<file path="config.mk">
export PLATFORM = asap7
export DESIGN_NAME = pipe_hazard_ctrl
export DESIGN_NICKNAME = d
export VERILOG_FILES = /design/src/rtl/pipe_hazard_ctrl_pkg.sv /design/src/rtl/pipe_mem_fsm.sv /design/src/rtl/pipe_hazard_ctrl.sv
export SDC_FILE = /design/constraint.sdc
export NUM_CORES = 1
export LEC_CHECK = 0
export BUFFER_PORTS_ARGS = -buffer_cell BUFx4_ASAP7_75t_R
export CAP_MARGIN = 5
export CELL_PAD_IN_SITES_DETAIL_PLACEMENT = 2
export CELL_PAD_IN_SITES_GLOBAL_PLACEMENT = 2
export CORE_MARGIN = 2.5
export CORE_UTILIZATION = 35
export CORNER = TC
export CTS_BUF_LIST = BUFx8_ASAP7_75t_R
export DETAILED_ROUTE_END_ITERATION = 8
export MAX_ROUTING_LAYER = M5
export PLACE_DENSITY = 0.87
export SLEW_MARGIN = 20
export SYNTH_ARGS = -nofsm -noshare
export SYNTH_HDL_FRONTEND = slang
export SYNTH_HIERARCHICAL = 1
export SYNTH_MINIMUM_KEEP_SIZE = 0
export SYNTH_SLANG_ARGS = --single-unit
</file>
<file path="constraint.sdc">
# times in ps, capacitances in fF
create_clock -name clk_i -period 420 [get_ports clk_i]
set_input_delay 21 -clock clk_i [delete_from_list [all_inputs] [get_ports clk_i]]
set_output_delay 21 -clock clk_i [all_outputs]
set_load 0.5 [all_outputs]
</file>
<file path="src/rtl/pipe_hazard_ctrl_pkg.sv">
// Shared CPU defines for the pipeline hazard controller.
//   mem_state_e : encoding of the data-memory handshake FSM
//   REG_X0      : address of the hard-wired zero register
package pipe_hazard_ctrl_pkg;

  typedef enum logic {
    IDLE = 1'b0,
    WAIT = 1'b1
  } mem_state_e;

  localparam logic [4:0] REG_X0 = 5'd0;

endpackage : pipe_hazard_ctrl_pkg

</file>
<file path="src/rtl/pipe_mem_fsm.sv">
// Data-memory handshake FSM.
// Tracks whether the access in M is still waiting for the data memory and
// produces the request and the memory stall condition.
// Ports:
//   clk_i, rst_n_i : clock, asynchronous active-low reset
//   mem_op_i       : a load or store sits in M
//   dmem_ready_i   : data memory completes the current access
//   dmem_req_o     : data memory request (combinational)
//   mem_stall_o    : pipeline must hold while the access is outstanding
module pipe_mem_fsm
  import pipe_hazard_ctrl_pkg::*;
(
  input  logic clk_i,
  input  logic rst_n_i,
  input  logic mem_op_i,
  input  logic dmem_ready_i,
  output logic dmem_req_o,
  output logic mem_stall_o
);

  mem_state_e state_q, state_d;

  // NOTE: state registers use non-blocking assignment so every flop samples
  // the pre-edge values; blocking here would create order-dependent races.
  // Reset drops any pending access: the FSM restarts in IDLE.
  always_ff @(posedge clk_i or negedge rst_n_i) begin
    if (!rst_n_i) state_q <= IDLE;
    else          state_q <= state_d;
  end

  // NOTE: every output of this block gets a default first, so no path
  // leaves a variable unassigned and no latch is inferred.
  always_comb begin
    state_d     = state_q;
    dmem_req_o  = 1'b0;
    mem_stall_o = 1'b0;
    unique case (state_q)
      IDLE: begin
        dmem_req_o  = mem_op_i;
        // A ready in the same cycle as the request costs no stall cycle.
        mem_stall_o = mem_op_i & ~dmem_ready_i;
        if (mem_op_i && !dmem_ready_i) state_d = WAIT;
      end
      WAIT: begin
        dmem_req_o  = 1'b1;
        mem_stall_o = ~dmem_ready_i;
        if (dmem_ready_i) state_d = IDLE;
      end
      default: state_d = IDLE;
    endcase
  end

endmodule : pipe_mem_fsm

</file>
<file path="src/rtl/pipe_hazard_ctrl.sv">
// Pipeline hazard controller for a five-stage F/D/E/M/W pipeline.
// Resolves data-memory stalls, taken-branch flushes and load-use hazards
// into hold (stall) and clear (bubble) controls for the stage registers,
// and counts cycles in which fetch is held.
// Ports:
//   clk_i, rst_n_i              : clock, asynchronous active-low reset
//   D_rs1/rs2_addr_i, _used_i   : sources read by the instruction in D
//   E_reg_waddr_i/_wen_i/_mux_i : destination of the instruction in E (mux=1: load)
//   E_branch_taken_i            : taken branch/jump resolved in E
//   M_mem_wen_i, M_reg_mux_i    : store / load in M
//   dmem_ready_i, dmem_req_o    : data memory handshake
//   *_stall_o, *_bubble_o       : stage register hold / clear controls
//   stall_cycles_o              : saturating count of fetch-stall cycles
module pipe_hazard_ctrl
  import pipe_hazard_ctrl_pkg::*;
#(
  parameter int CNT_W = 32
) (
  input  logic             clk_i,
  input  logic             rst_n_i,
  input  logic [4:0]       D_rs1_addr_i,
  input  logic [4:0]       D_rs2_addr_i,
  input  logic             D_rs1_used_i,
  input  logic             D_rs2_used_i,
  input  logic [4:0]       E_reg_waddr_i,
  input  logic             E_reg_wen_i,
  input  logic             E_reg_mux_i,
  input  logic             E_branch_taken_i,
  input  logic             M_mem_wen_i,
  input  logic             M_reg_mux_i,
  input  logic             dmem_ready_i,
  output logic             dmem_req_o,
  output logic             F_stall_o,
  output logic             D_stall_o,
  output logic             D_bubble_o,
  output logic             E_stall_o,
  output logic             E_bubble_o,
  output logic             M_stall_o,
  output logic             M_bubble_o,
  output logic             W_bubble_o,
  output logic [CNT_W-1:0] stall_cycles_o
);

  logic mem_op;
  logic mem_stall;
  logic load_use;

  assign mem_op = M_mem_wen_i | M_reg_mux_i;

  pipe_mem_fsm u_mem_fsm (
    .clk_i        (clk_i),
    .rst_n_i      (rst_n_i),
    .mem_op_i     (mem_op),
    .dmem_ready_i (dmem_ready_i),
    .dmem_req_o   (dmem_req_o),
    .mem_stall_o  (mem_stall)
  );

  // A load in E whose destination a source of D needs; x0 never creates
  // a dependency because it is never written.
  assign load_use = E_reg_mux_i & E_reg_wen_i & (E_reg_waddr_i != REG_X0) &
                    ((D_rs1_used_i & (D_rs1_addr_i == E_reg_waddr_i)) |
                     (D_rs2_used_i & (D_rs2_addr_i == E_reg_waddr_i)));

  // Priority: memory stall freezes everything; a taken branch discards D,
  // which makes any load-use on that D instruction irrelevant.
  always_comb begin
    F_stall_o  = 1'b0;
    D_stall_o  = 1'b0;
    D_bubble_o = 1'b0;
    E_stall_o  = 1'b0;
    E_bubble_o = 1'b0;
    M_stall_o  = 1'b0;
    M_bubble_o = 1'b0;
    W_bubble_o = 1'b0;
    if (mem_stall) begin
      F_stall_o  = 1'b1;
      D_stall_o  = 1'b1;
      E_stall_o  = 1'b1;
      M_stall_o  = 1'b1;
      W_bubble_o = 1'b1;
    end else if (E_branch_taken_i) begin
      // Fetch keeps running so the branch target enters F.
      D_bubble_o = 1'b1;
      E_bubble_o = 1'b1;
    end else if (load_use) begin
      F_stall_o  = 1'b1;
      D_stall_o  = 1'b1;
      E_bubble_o = 1'b1;
    end
  end

  always_ff @(posedge clk_i or negedge rst_n_i) begin
    if (!rst_n_i) begin
      stall_cycles_o <= '0;
    end else if (F_stall_o && (stall_cycles_o != {CNT_W{1'b1}})) begin
      stall_cycles_o <= stall_cycles_o + CNT_W'(1);
    end
  end

endmodule : pipe_hazard_ctrl
</file>
Word level (Yosys, flattened, before mapping)
Index checks and enable logic that the tools add are counted.
{ "word_totals": {"n_memories": 0, "output_inout_bits": 41, "ramBits": 0, "rom_bits": 0, "wordCells": 33, "latchBits": 0, "reg_bits": 33} }
{ "classes": {"mux": 13, "n_eq_ne": 3, "div": 0, "n_lt_le_gt_ge": 0, "shift": 0, "n_bitwise": 10, "add_sub_neg": 1, "n_mul": 0, "n_reduce_logical": 4} }
{ "op_table": {"columns": ["cell", "n"], "rows": [
  ["$add 32x1->32 const B", 1],
  ["$ne 32x32->1 const B", 1],
  ["$eq 5x5->1", 2],
  ["$mux 1", 10],
  ["$and 1x1->1", 6],
  ["$pmux 1 s2", 3],
  ["$reduce_bool 5->1", 1],
  ["$logic_and 1x1->1", 2],
  ["$not 1->1", 2],
  ["$or 1x1->1", 2],
  ["$logic_not 1->1", 1]
]} }

Depth between registers and ports, before layout
Gate-level depths: netlist of run 1.
{ "logic_depth": {"depth_word": 8, "depth_mapped": 10, "depth_no_buf": 8} }

Modules after synthesis
Netlist of run 1, hierarchy kept.
{ "modules_own_cells": {"columns": ["module", "instances", "cells_each", "seq_area_each_um2", "area_each_um2"], "rows": [
  ["pipe_hazard_ctrl", 1, 195, 12.131, 28.110],
  ["pipe_mem_fsm", 1, 5, 0.379, 0.685]
]} }

Worst setup path before layout of run 1
OpenSTA, ideal clock, no wires.
{ "synth_path": {"kind": "reg-to-reg", "start": "register stall_cycles_o[3]", "end": "register stall_cycles_o[28]", "synth_period_minus_slack_ps": 389.6, "path_slack_ps": 30.4, "t_arrival_ps": 365.4, "setup_time_ps": 24.2, "path_stages_with_launch": 10, "path_cell_list": "DFFASRHQNx1 -> OR5x1 -> BUFx3 -> OR5x1 -> BUFx6f -> OR3x1 -> BUFx6f -> OR4x1 -> OR3x1 -> XNOR2x1"} }
{ "synth_via": {"elab_chain_len": 2, "word_cells_on_any_way": 3, "cone_classes": "add/sub (1); eq/ne (1); reduce/logical (1)"} }
{ "synth_lines": {"columns": ["element", "line_no", "text"], "rows": [
  ["start: declaration", "pipe_hazard_ctrl.sv:41", "output logic [CNT_W-1:0] stall_cycles_o"],
  ["start signal: assignment", "pipe_hazard_ctrl.sv:97", "stall_cycles_o <= stall_cycles_o + CNT_W'(1);"],
  ["branches (longest 2 deep; another with $add 32x1->32)", null, null]
]} }
Several ways; the timed one is not identified.
A chain may end at the register's enable or synchronous reset.

Final worst setup path of run 1
{ "layout_path": {"start": "register stall_cycles_o[5]", "end": "register stall_cycles_o[28]"} }
The elaborated chain is that of the path after synthesis.

==> results.txt, run 1 <==
clock period minus final worst setup slack: 370 ps
Layout area overhead: 36.6%
final hold slack: 0.646 ps
count of cell types in the netlist: 29
area of the multi-input gates: 13.5 sq um
reg2reg end: stall_cycles_o[28]
most frequent cell after synthesis: INVx1
worst-case clock buffer depth: 2
cell taking the most area after synthesis: DFFASRHQNx1
vias: 2105
Via density: 5.80
antenna-violating nets left: 0
share of layout cells above drive strength 1: 43.5%
register area: 12.5 sq um
worst slew pin tran: 85.6 ps
R2R setup slack: 50 ps
power density over the cells: 6430 nW/um^2
crit end category: register
worst vdd ir: 1830 uV
WL/cell: 2.12 microns
Tcrit/Tclk final: 88.0%
Syn Area/Cell: 0.144 sq um
critical path arrival: 398 ps
setup TNS: 0 ps
Worst-path clk slew: 14 ps
CTS buffer count: 5
CTS Sinks: 33
post-route cell area: 39.3 sq um
P_leak: 33.3 nW
register area share after synthesis: 43.4%
Final Hold Fails: 0
Pre-antenna DRT Iters: 2
Hold WC Path Type: primary input to async pin
post-CTS sizing: 0
DRT iter0 DRCs: 52
Placer Congestion: 0.572
RR Startpoint: stall_cycles_o[5]
IO Count: 66
reg2reg path depth: 6
synthesized flop and latch total: 33
Crit Path Max Fanout: 9
Worst Setup Start Kind: register
clk root buf: BUFx8
Yosys top cell area share: 43.4%
asr flop ratio synth: 100%
CTS H-tree depth: 2
M4 Wirelength: 118 microns
wl on M2: 246 microns
CTS tree: built
max-cap viol count: 0
DIE HEIGHT: 14.1 microns
HPWL after DPL: 645 microns
clock latency on the worst-skew pair: 47 ps
final WL: 769 microns
dpl cell area: 38.0 sq um
Filler Cell Count: 535
Place WS: 49.8 ps
final number of setup-violating endpoints: 0
Die Width: 14.1 microns
Tot GR Track Use: 6.30%
Post-CTS Setup Inserts: 0
Ys Warns: 33
relative slew slack: 73.3%
Synth Cell Area: 28.8 sq um
M3 Wirelength: 372 microns
# hold bufs at CTS: 2
Final Skew: 2.59 ps
Req. time, crit path: 448 ps
run status: completed
DIE AREA: 198 sq um
fin worst setup slack: 50.3 ps
Final #Nets: 323
remaining global-route overflow: 0
Comb power frac: 30.7%
Area contributors post-synth: DFFASRHQNx1 (43%), XNOR2x2 (16%), OR4x1 (6.0%)
first-pass GRT wire length: 1200 microns
internal power: 0.000179 W
Core Rows: 32
RSZ-0062 raised after global routing: no
dominant synthesized flop cell: DFFASRHQNx1
Max Fclk: 2.71 GHz
sw frac: 29.2%
Clk network pwr share: 32.6%
port buffer count: 64
DRC Markers: 0
cells after synthesis: 200
number of inserted diodes: 0
fin. max-slew vios: 0
switching power total: 0.0000739 W
Crit Path Class: register to register
core area: 77.9 sq um
pin count of the biggest net entering global routing: 34
Reg power frac: 36.7%
vias in the first global route: 2221
Post-synth top cells: INVx1 (38), DFFASRHQNx1 (33), XNOR2x2 (29)
Starting Density: 37.0%
-- critical path, cell delays in order (launching register included) --
cell and delay (ps):
DFFASRHQNx1 77, OR3x1 51, OR5x1 64, OR3x1 56, OR4x1 50, OR3x1 38, XNOR2x1 15
-- routing by layer --
layer / vias to the layer above / share of wire [%] / track usage [%]
M1: 807 / - / -
M2: 1157 / 32 / 8.07
M3: 107 / 48 / 10.0
M4: 34 / 15 / 4.03
M5: 0 / 4.0 / 1.61
M6: 0 / 0 / -
M7: - / 0 / -
-- worst max path at each step --
stage	from	to	slack [ps]
CTS	stall_cycles_o[5]	stall_cycles_o[28]	52
finish	stall_cycles_o[5]	stall_cycles_o[28]	50
floorplan	stall_cycles_o[3]	stall_cycles_o[28]	30
detailed placement	stall_cycles_o[5]	stall_cycles_o[28]	50
global route	stall_cycles_o[5]	stall_cycles_o[28]	42
global placement	stall_cycles_o[5]	stall_cycles_o[28]	58
-- cell usage in the layout (no fill, tap or decap), types with 2 or more instances in the layout --
cell type,netlist,layout
BUFx3,1,5
BUFx4,0,64
OAI21x1,5,5
BUFx2,8,2
AND4x1,2,2
OR2x2,6,6
NOR3x1,2,2
OR4x1,17,17
XNOR2x2,29,29
NOR2x1,4,4
OR5x1,7,7
BUFx8,0,6
AND2x2,9,9
INVx1,38,39
AO21x1,2,2
OR3x1,14,14
TIEHIx1,2,33
OA21x2,5,5
DFFASRHQNx1,33,33
NAND2x1,4,4
-- cells by family after synthesis --
logic type / share of synthesized area (%)
other cells: 0.456
compound gates: 7.80
flops: 43.4
buf+inv: 9.32
xor+xnor: 16.8
simple gates: 22.2
-- per-stage QoR --
step	cells	power, W	utilization, %
after detailed placement	353	0.000173	48.8
after global placement	353	0.000171	48.8
after CTS	363	0.000256	50.5
after floorplan	231	0.000136	-
final	363	0.000253	50.5
after global routing	363	0.000263	50.5
-- sequential cells by signal, indices dropped and copies added, names as in the netlist --
register and cells:
u_mem_fsm/state_q 1, stall_cycles_o 32
-- power groups by stage --
stage	Combinational [W]	Sequential (W)	Clock (W)
3_5_place_dp	0.0000786	0.0000942	0
6_report	0.0000776	0.0000928	0.0000825
2_1_floorplan	0.0000416	0.0000940	0
4_1_cts	0.0000794	0.0000928	0.0000834
3_3_place_gp	0.0000775	0.0000935	0
5_1_grt	0.0000829	0.0000935	0.0000870
-- area by class of cell --
class                      count  share of cell area, %
multi-input combinational    114                   34.2
sequential                    33                   31.8
timing repair buffer          71                   18.1
tap                           64                   4.74
inverter                      39                   4.37
tie                           34                   3.78
clock buffer                   6                   2.67
clock inverter                 2                  0.297
Power figures use the tool's default switching activity.
==> run 2: changes to the inputs <==
==> constraint.sdc (replaced) <==
# times in ps, capacitances in fF
create_clock -name clk_i -period 410 [get_ports clk_i]
set_input_delay 20.5 -clock clk_i [delete_from_list [all_inputs] [get_ports clk_i]]
set_output_delay 20.5 -clock clk_i [all_outputs]
set_load 0.5 [all_outputs]
==> results.txt, run 2 (same netlist as run 1, synthesis figures left out) <==
clock latency on the worst-skew pair: 47 ps (about the same)
DRC Markers: 0 (unchanged)
max-cap viol count: 0 (unchanged)
fin. max-slew vios: 0 (unchanged)
Crit Path Class: register to register (unchanged)
CTS buffer count: 5 (unchanged)
Hold WC Path Type: primary input to async pin (unchanged)
setup TNS: 0 ps (unchanged)
core area: 77.9 sq um (unchanged)
port buffer count: 64 (unchanged)
Core Rows: 32 (unchanged)
fin worst setup slack: 43.2 ps (was 50.3 ps)
first-pass GRT wire length: 1160 microns (was 1200 microns)
pin count of the biggest net entering global routing: 34 (unchanged)
RSZ-0062 raised after global routing: no (unchanged)
WL/cell: 2.06 microns (was 2.12 microns)
Crit Path Max Fanout: 9 (unchanged)
Tcrit/Tclk final: 89.5% (was 88.0%)
run status: completed (unchanged)
critical path arrival: 397 ps (was 398 ps)
Via density: 5.80 (about the same)
vias in the first global route: 2163 (was 2221)
crit end category: register (unchanged)
HPWL after DPL: 625 microns (was 645 microns)
Tot GR Track Use: 6.09% (was 6.30%)
Final #Nets: 323 (unchanged)
P_leak: 33.1 nW (was 33.3 nW)
IO Count: 66 (unchanged)
power density over the cells: 6390 nW/um^2 (was 6430 nW/um^2)
worst-case clock buffer depth: 2 (unchanged)
clk root buf: BUFx8 (unchanged)
CTS Sinks: 33 (unchanged)
Max Fclk: 2.73 GHz (was 2.71 GHz)
max reg flops: 32 (unchanged)
DIE HEIGHT: 14.1 microns (unchanged)
share of layout cells above drive strength 1: 43.5% (unchanged)
CTS H-tree depth: 2 (unchanged)
CTS tree: built (unchanged)
most common cell after layout, fill and taps aside: BUFx4 (unchanged)
Largest Register: stall_cycles_o (unchanged)
wl on M2: 245 microns (was 246 microns)
Final Hold Fails: 0 (unchanged)
Worst Setup Start Kind: register (unchanged)
DRT iter0 DRCs: 44 (was 52)
antenna-violating nets left: 0 (unchanged)
Final Skew: 1.99 ps (was 2.59 ps)
most frequent cells in the layout: BUFx4 (64), INVx1 (39), DFFASRHQNx1 (33), TIEHIx1 (33), XNOR2x2 (29) (unchanged)
M4 Wirelength: 124 microns (was 118 microns)
worst vdd ir: 1660 uV (was 1830 uV)
worst slew pin tran: 84.8 ps (was 85.6 ps)
vias: 2104 (was 2105)
Placer Congestion: 0.566 (was 0.572)
Place WS: 41.4 ps (was 49.8 ps)
remaining global-route overflow: 0 (unchanged)
Layout area overhead: 36.1% (was 36.6%)
Die Width: 14.1 microns (unchanged)
final number of setup-violating endpoints: 0 (unchanged)
Worst-path clk slew: 14 ps (about the same)
DIE AREA: 198 sq um (unchanged)
Req. time, crit path: 440 ps (was 448 ps)
clock period minus final worst setup slack: 367 ps (was 370 ps)
number of inserted diodes: 0 (unchanged)
Pre-antenna DRT Iters: 2 (unchanged)
relative slew slack: 73.5% (was 73.3%)
Starting Density: 37.0% (unchanged)
largest registers: stall_cycles_o x32, u_mem_fsm/state_q x1 (unchanged)
final WL: 748 microns (was 769 microns)
M3 Wirelength: 350 microns (was 372 microns)
Post-CTS Setup Inserts: 0 (unchanged)
[run 2: area by class of cell]
| class | instances | area, sq um |
|---|---|---|
| inverter | 39 | 1.72 |
| multi-input combinational | 114 | 13.5 |
| fill | 519 | 38.7 |
| sequential | 33 | 12.5 |
| clock buffer | 5 | 0.875 |
| timing repair buffer | 71 | 7.12 |
| tie | 34 | 1.49 |
| clock inverter | 3 | 0.160 |
| tap | 64 | 1.87 |
[run 2: per-layer routing]
layer	up-vias	global-route usage [%]	part of all wire [%]
M4	32	4.43	17
M6	0	-	0
M3	108	9.02	47
M1	808	-	-
M2	1156	8.16	33
M5	0	1.47	3.9
M7	-	-	0
[run 2: stage by stage]
step / instances / hold slack, ps / area, sq um / power [W] / util, %
floorplan: 231 / -0.663 / 30.2 / 0.000139 / -
global placement: 353 / 40.3 / 38.0 / 0.000175 / 48.8
detailed placement: 353 / 40.2 / 38.0 / 0.000176 / 48.8
CTS: 363 / 4.29 / 39.2 / 0.000254 / 50.3
global route: 363 / 3.37 / 39.2 / 0.000262 / 50.3
finish: 363 / 0.740 / 39.2 / 0.000251 / 50.3
[run 2: power by group]
group	internal [W]	switching (W)	total, W
sequential	0.0000843	0.0000105	0.0000948
combinational	0.0000482	0.0000307	0.0000790
clock	0.0000431	0.0000338	0.0000769
total	0.000176	0.0000750	0.000251
[run 2: final timing paths]
kind,slack (ps),depth (start not counted),to,start
worst min-delay path,0.7,2,stall_cycles_o[7],rst_n_i
max in group asynchronous,384,2,stall_cycles_o[12],rst_n_i
worst max-delay path,43,6,stall_cycles_o[28],stall_cycles_o[5]
worst min register to register,59,1,stall_cycles_o[31],stall_cycles_o[31]
min in group clk_i,14,3,u_mem_fsm/state_q,dmem_ready_i
worst max register to register,43,6,stall_cycles_o[28],stall_cycles_o[5]
[run 2: critical path, stage by stage, from the launching register on]
cell and delay (ps):
DFFASRHQNx1 76, OR3x1 50, OR5x1 64, OR3x1 57, OR4x1 50, OR3x1 38
XNOR2x1 14
[run 2: what timing repair did]
| action | in CTS | in global routing |
|---|---|---|
| hold buffers | 2 | 0 |
| hold endpoints to repair | 34 | 0 |
| gates resized for setup | 0 | 0 |
==> run 3: changes to the inputs <==
--- a/config.mk
+++ b/config.mk
@@ -5,17 +5,18 @@
 export SDC_FILE = /design/constraint.sdc
 export NUM_CORES = 1
 export LEC_CHECK = 0
+export ABC_AREA = 1
 export BUFFER_PORTS_ARGS = -buffer_cell BUFx4_ASAP7_75t_R
 export CAP_MARGIN = 5
 export CELL_PAD_IN_SITES_DETAIL_PLACEMENT = 2
 export CELL_PAD_IN_SITES_GLOBAL_PLACEMENT = 2
 export CORE_MARGIN = 2.5
-export CORE_UTILIZATION = 35
+export CORE_UTILIZATION = 37
 export CORNER = TC
 export CTS_BUF_LIST = BUFx8_ASAP7_75t_R
 export DETAILED_ROUTE_END_ITERATION = 8
 export MAX_ROUTING_LAYER = M5
-export PLACE_DENSITY = 0.87
+export PLACE_DENSITY = 0.86
 export SLEW_MARGIN = 20
 export SYNTH_ARGS = -nofsm -noshare
 export SYNTH_HDL_FRONTEND = slang
==> results.txt, run 3 <==
P_leak: 37.1 nW (was 33.1 nW)
Largest Register: stall_cycles_o (unchanged)
Pre-antenna DRT Iters: 2 (unchanged)
Crit Path Max Fanout: 29 (was 9)
HPWL after DPL: 880 microns (was 625 microns)
clock period minus final worst setup slack: 351 ps (was 367 ps)
relative slew slack: 58.3% (was 73.5%)
Req. time, crit path: 439 ps (was 440 ps)
worst vdd ir: 2940 uV (was 1660 uV)
antenna-violating nets left: 0 (unchanged)
XOR/XNOR Fraction of Synth Area: 12.9% (was 16.8%)
most common cell after layout, fill and taps aside: BUFx4 (unchanged)
internal power: 0.000315 W (was 0.000176 W)
R2R setup slack: 59 ps (was 43 ps)
RSZ-0062 raised after global routing: no (unchanged)
CTS tree: built (unchanged)
worst-case clock buffer depth: 2 (unchanged)
Placer Congestion: 0.550 (was 0.566)
Simple-Gate Fraction of Synth Area: 36.6% (was 22.2%)
first-pass GRT wire length: 1730 microns (was 1160 microns)
Yosys top cell area share: 28.8% (was 43.4%)
Max Fclk: 2.85 GHz (was 2.73 GHz)
Comb power frac: 54.2% (was 31.5%)
CP startpoint: stall_cycles_o[25] (was stall_cycles_o[5])
clk root buf: BUFx8 (unchanged)
max reg flops: 32 (unchanged)
DRT iter0 DRCs: 9 (was 44)
Syn Area/Cell: 0.133 sq um (was 0.144 sq um)
final WL: 1090 microns (was 748 microns)
Worst-path clk slew: 16 ps (was 14 ps)
Final #Nets: 445 (was 323)
RR Startpoint: stall_cycles_o[25] (was stall_cycles_o[5])
vias: 2976 (was 2104)
Synth Cell Area: 43.4 sq um (was 28.8 sq um)
Area contributors post-synth: DFFASRHQNx1 (29%), XOR2x2 (13%), NOR2x1 (12%) (was DFFASRHQNx1 (43%), XNOR2x2 (16%), OR4x1 (6.0%))
number of inserted diodes: 0 (unchanged)
largest family of logic cells by synthesized area: simple AND/OR/NAND/NOR gates (unchanged)
CTS H-tree depth: 2 (unchanged)
port buffer count: 64 (unchanged)
M2 Track Usage GR: 9.94% (was 8.16%)
pin count of the biggest net entering global routing: 34 (unchanged)
reg2reg path depth: 7 (was 6)
Worst Setup Start Kind: register (unchanged)
sw frac: 41.0% (was 29.9%)
cells after synthesis: 326 (was 200)
WL/cell: 2.19 microns (was 2.06 microns)
Crit Path Class: register to register (unchanged)
Layout area overhead: 24.2% (was 36.1%)
reg2reg end: stall_cycles_o[19] (was stall_cycles_o[28])
DIE HEIGHT: 15.8 microns (was 14.1 microns)
Adder-Cell Fraction of Synth Area: 0% (unchanged)
Final Skew: 2.75 ps (was 1.99 ps)
vias in the first global route: 3181 (was 2163)
post-route cell area: 53.9 sq um (was 39.2 sq um)
dpl cell area: 52.8 sq um (was 38.0 sq um)
DRC Markers: 0 (unchanged)
CTS Sinks: 33 (unchanged)
clock latency on the worst-skew pair: 48 ps (was 47 ps)
post-CTS sizing: 0 (unchanged)
failing checks: negative hold slack
switching power total: 0.000219 W (was 0.0000750 W)
cell taking the most area after synthesis: DFFASRHQNx1 (unchanged)
Reg power frac: 31.0% (was 37.8%)
Starting Density: 38.4% (was 37.0%)
core area: 113 sq um (was 77.9 sq um)
CTS buffer count: 5 (unchanged)
Core Rows: 39 (was 32)
share of layout cells above drive strength 1: 31.1% (was 43.5%)
Tot GR Track Use: 7.05% (was 6.09%)
dominant synthesized flop cell: DFFASRHQNx1 (unchanged)
synthesized flop and latch total: 33 (unchanged)
IO Count: 66 (unchanged)
grt M3 use: 11.2% (was 9.02%)
largest registers: stall_cycles_o x32, u_mem_fsm/state_q x1 (unchanged)
Hold WC Path Type: primary input to async pin (unchanged)
asr flop ratio synth: 100% (unchanged)
Final Hold Fails: 2 (was 0)
crit end category: register (unchanged)
compound-cell area share of the yosys netlist: 13.0% (was 7.80%)
run status: finished, violations left (was completed)
power density over the cells: 9900 nW/um^2 (was 6390 nW/um^2)
Via density: 5.96 (was 5.80)
final number of setup-violating endpoints: 0 (unchanged)
fin. max-slew vios: 0 (unchanged)
critical path arrival: 380 ps (was 397 ps)
setup TNS: 0 ps (unchanged)
Ys Warns: 33 (unchanged)
Die Width: 15.8 microns (was 14.1 microns)
Tcrit/Tclk final: 85.5% (was 89.5%)
count of cell types in the netlist: 27 (was 29)
Post-synth top cells: NOR2x1 (60), INVx1 (42), XOR2x2 (35) (was INVx1 (38), DFFASRHQNx1 (33), XNOR2x2 (29))
most frequent cells in the layout: BUFx4 (64), NOR2x1 (60), INVx1 (43), XOR2x2 (35) (was BUFx4 (64), INVx1 (39), DFFASRHQNx1 (33), TIEHIx1 (33), XNOR2x2 (29))
final hold slack: -0.0686 ps (was 0.740 ps)
remaining global-route overflow: 0 (unchanged)
max-cap viol count: 0 (unchanged)
Clk network pwr share: 14.8% (was 30.7%)
GR peak layer: M3 (unchanged)
M4 GRT Util: 3.85% (was 4.43%)
most frequent cell after synthesis: NOR2x1 (was INVx1)
register area share after synthesis: 28.8% (was 43.4%)
worst slew pin tran: 133 ps (was 84.8 ps)
DIE AREA: 251 sq um (was 198 sq um)
Post-CTS Setup Inserts: 0 (unchanged)
Filler Cell Count: 745 (was 519)
==> run 3: cell types whose count changed after synthesis, moves of 11 or more <==
cell / change
NOR2x1: +56
XOR2x2: +35
AOI21x1: +30
XNOR2x2: -29
NOR3x1: +24
NAND2x1: +21
OR4x1: -14
OR3x1: -13
OAI21x1: +11
==> run 3: how the worst max path moves through the flow <==
stage | endpoint | slack, ps | cells after the start
2_1_floorplan | stall_cycles_o[13] | 110 | 9
3_3_place_gp | stall_cycles_o[30] | 63 | 8
3_5_place_dp | stall_cycles_o[30] | 58 | 7
4_1_cts | stall_cycles_o[19] | 58 | 7
5_1_grt | stall_cycles_o[19] | 43 | 8
6_report | stall_cycles_o[19] | 59 | 7
==> run 3: area by class of cell <==
cell class / instances / area, sq um / share of cell area [%]
multi-input combinational: 227 / 27.2 / 50.4
sequential: 33 / 12.5 / 23.2
timing repair buffer: 72 / 7.32 / 13.6
tap: 78 / 2.27 / 4.22
inverter: 47 / 2.13 / 3.95
tie: 34 / 1.49 / 2.76
clock buffer: 5 / 0.875 / 1.62
clock inverter: 3 / 0.160 / 0.297
==> run 3: per-layer routing <==
metal	part of all wire [%]	routed length, microns
M7	0	0
M6	0	0
M5	2.7	29
M4	13	137
M3	50	543
M2	35	382
==> run 3: logic make-up (layout without fill, tap and decap cells) <==
logic type / after synthesis / count (layout)
AO/OA/AOI/OAI: 49 / 49
XOR/XNOR: 35 / 35
buffers and inverters: 63 / 127
AND/OR/NAND/NOR: 143 / 143
flip-flops: 33 / 33
other: 3 / 34
==> run 3: critical path: stages, from the launching register on <==
cell and delay (ps):
DFFASRHQNx1 72, OR4x1 54, NOR2x1 23, NAND2x1 22
NOR3x2 18, BUFx3 69, NOR2x1 50, AOI21x1 18
==> run 3: stage by stage <==
step | power [W] | setup slack, ps | instances | util, %
2_1_floorplan | 0.000373 | 110 | 357 | -
3_3_place_gp | 0.000456 | 63.3 | 489 | 46.6
3_5_place_dp | 0.000461 | 58.3 | 489 | 46.6
4_1_cts | 0.000541 | 57.8 | 499 | 47.7
5_1_grt | 0.000559 | 43.0 | 499 | 47.7
6_report | 0.000534 | 59.3 | 499 | 47.7
==> run 3: power groups by stage <==
stage	sequential, W	combinational, W	clock (W)
after floorplan	0.000161	0.000212	0
after global placement	0.000166	0.000290	0
after detailed placement	0.000168	0.000293	0
after CTS	0.000166	0.000295	0.0000803
after global routing	0.000168	0.000307	0.0000838
final	0.000165	0.000290	0.0000790
==> run 3: what timing repair did <==
item,4_1_cts,5_1_grt
setup endpoints to repair,0,0
endpoints found under the hold margin,34,0
hold buffers,2,0
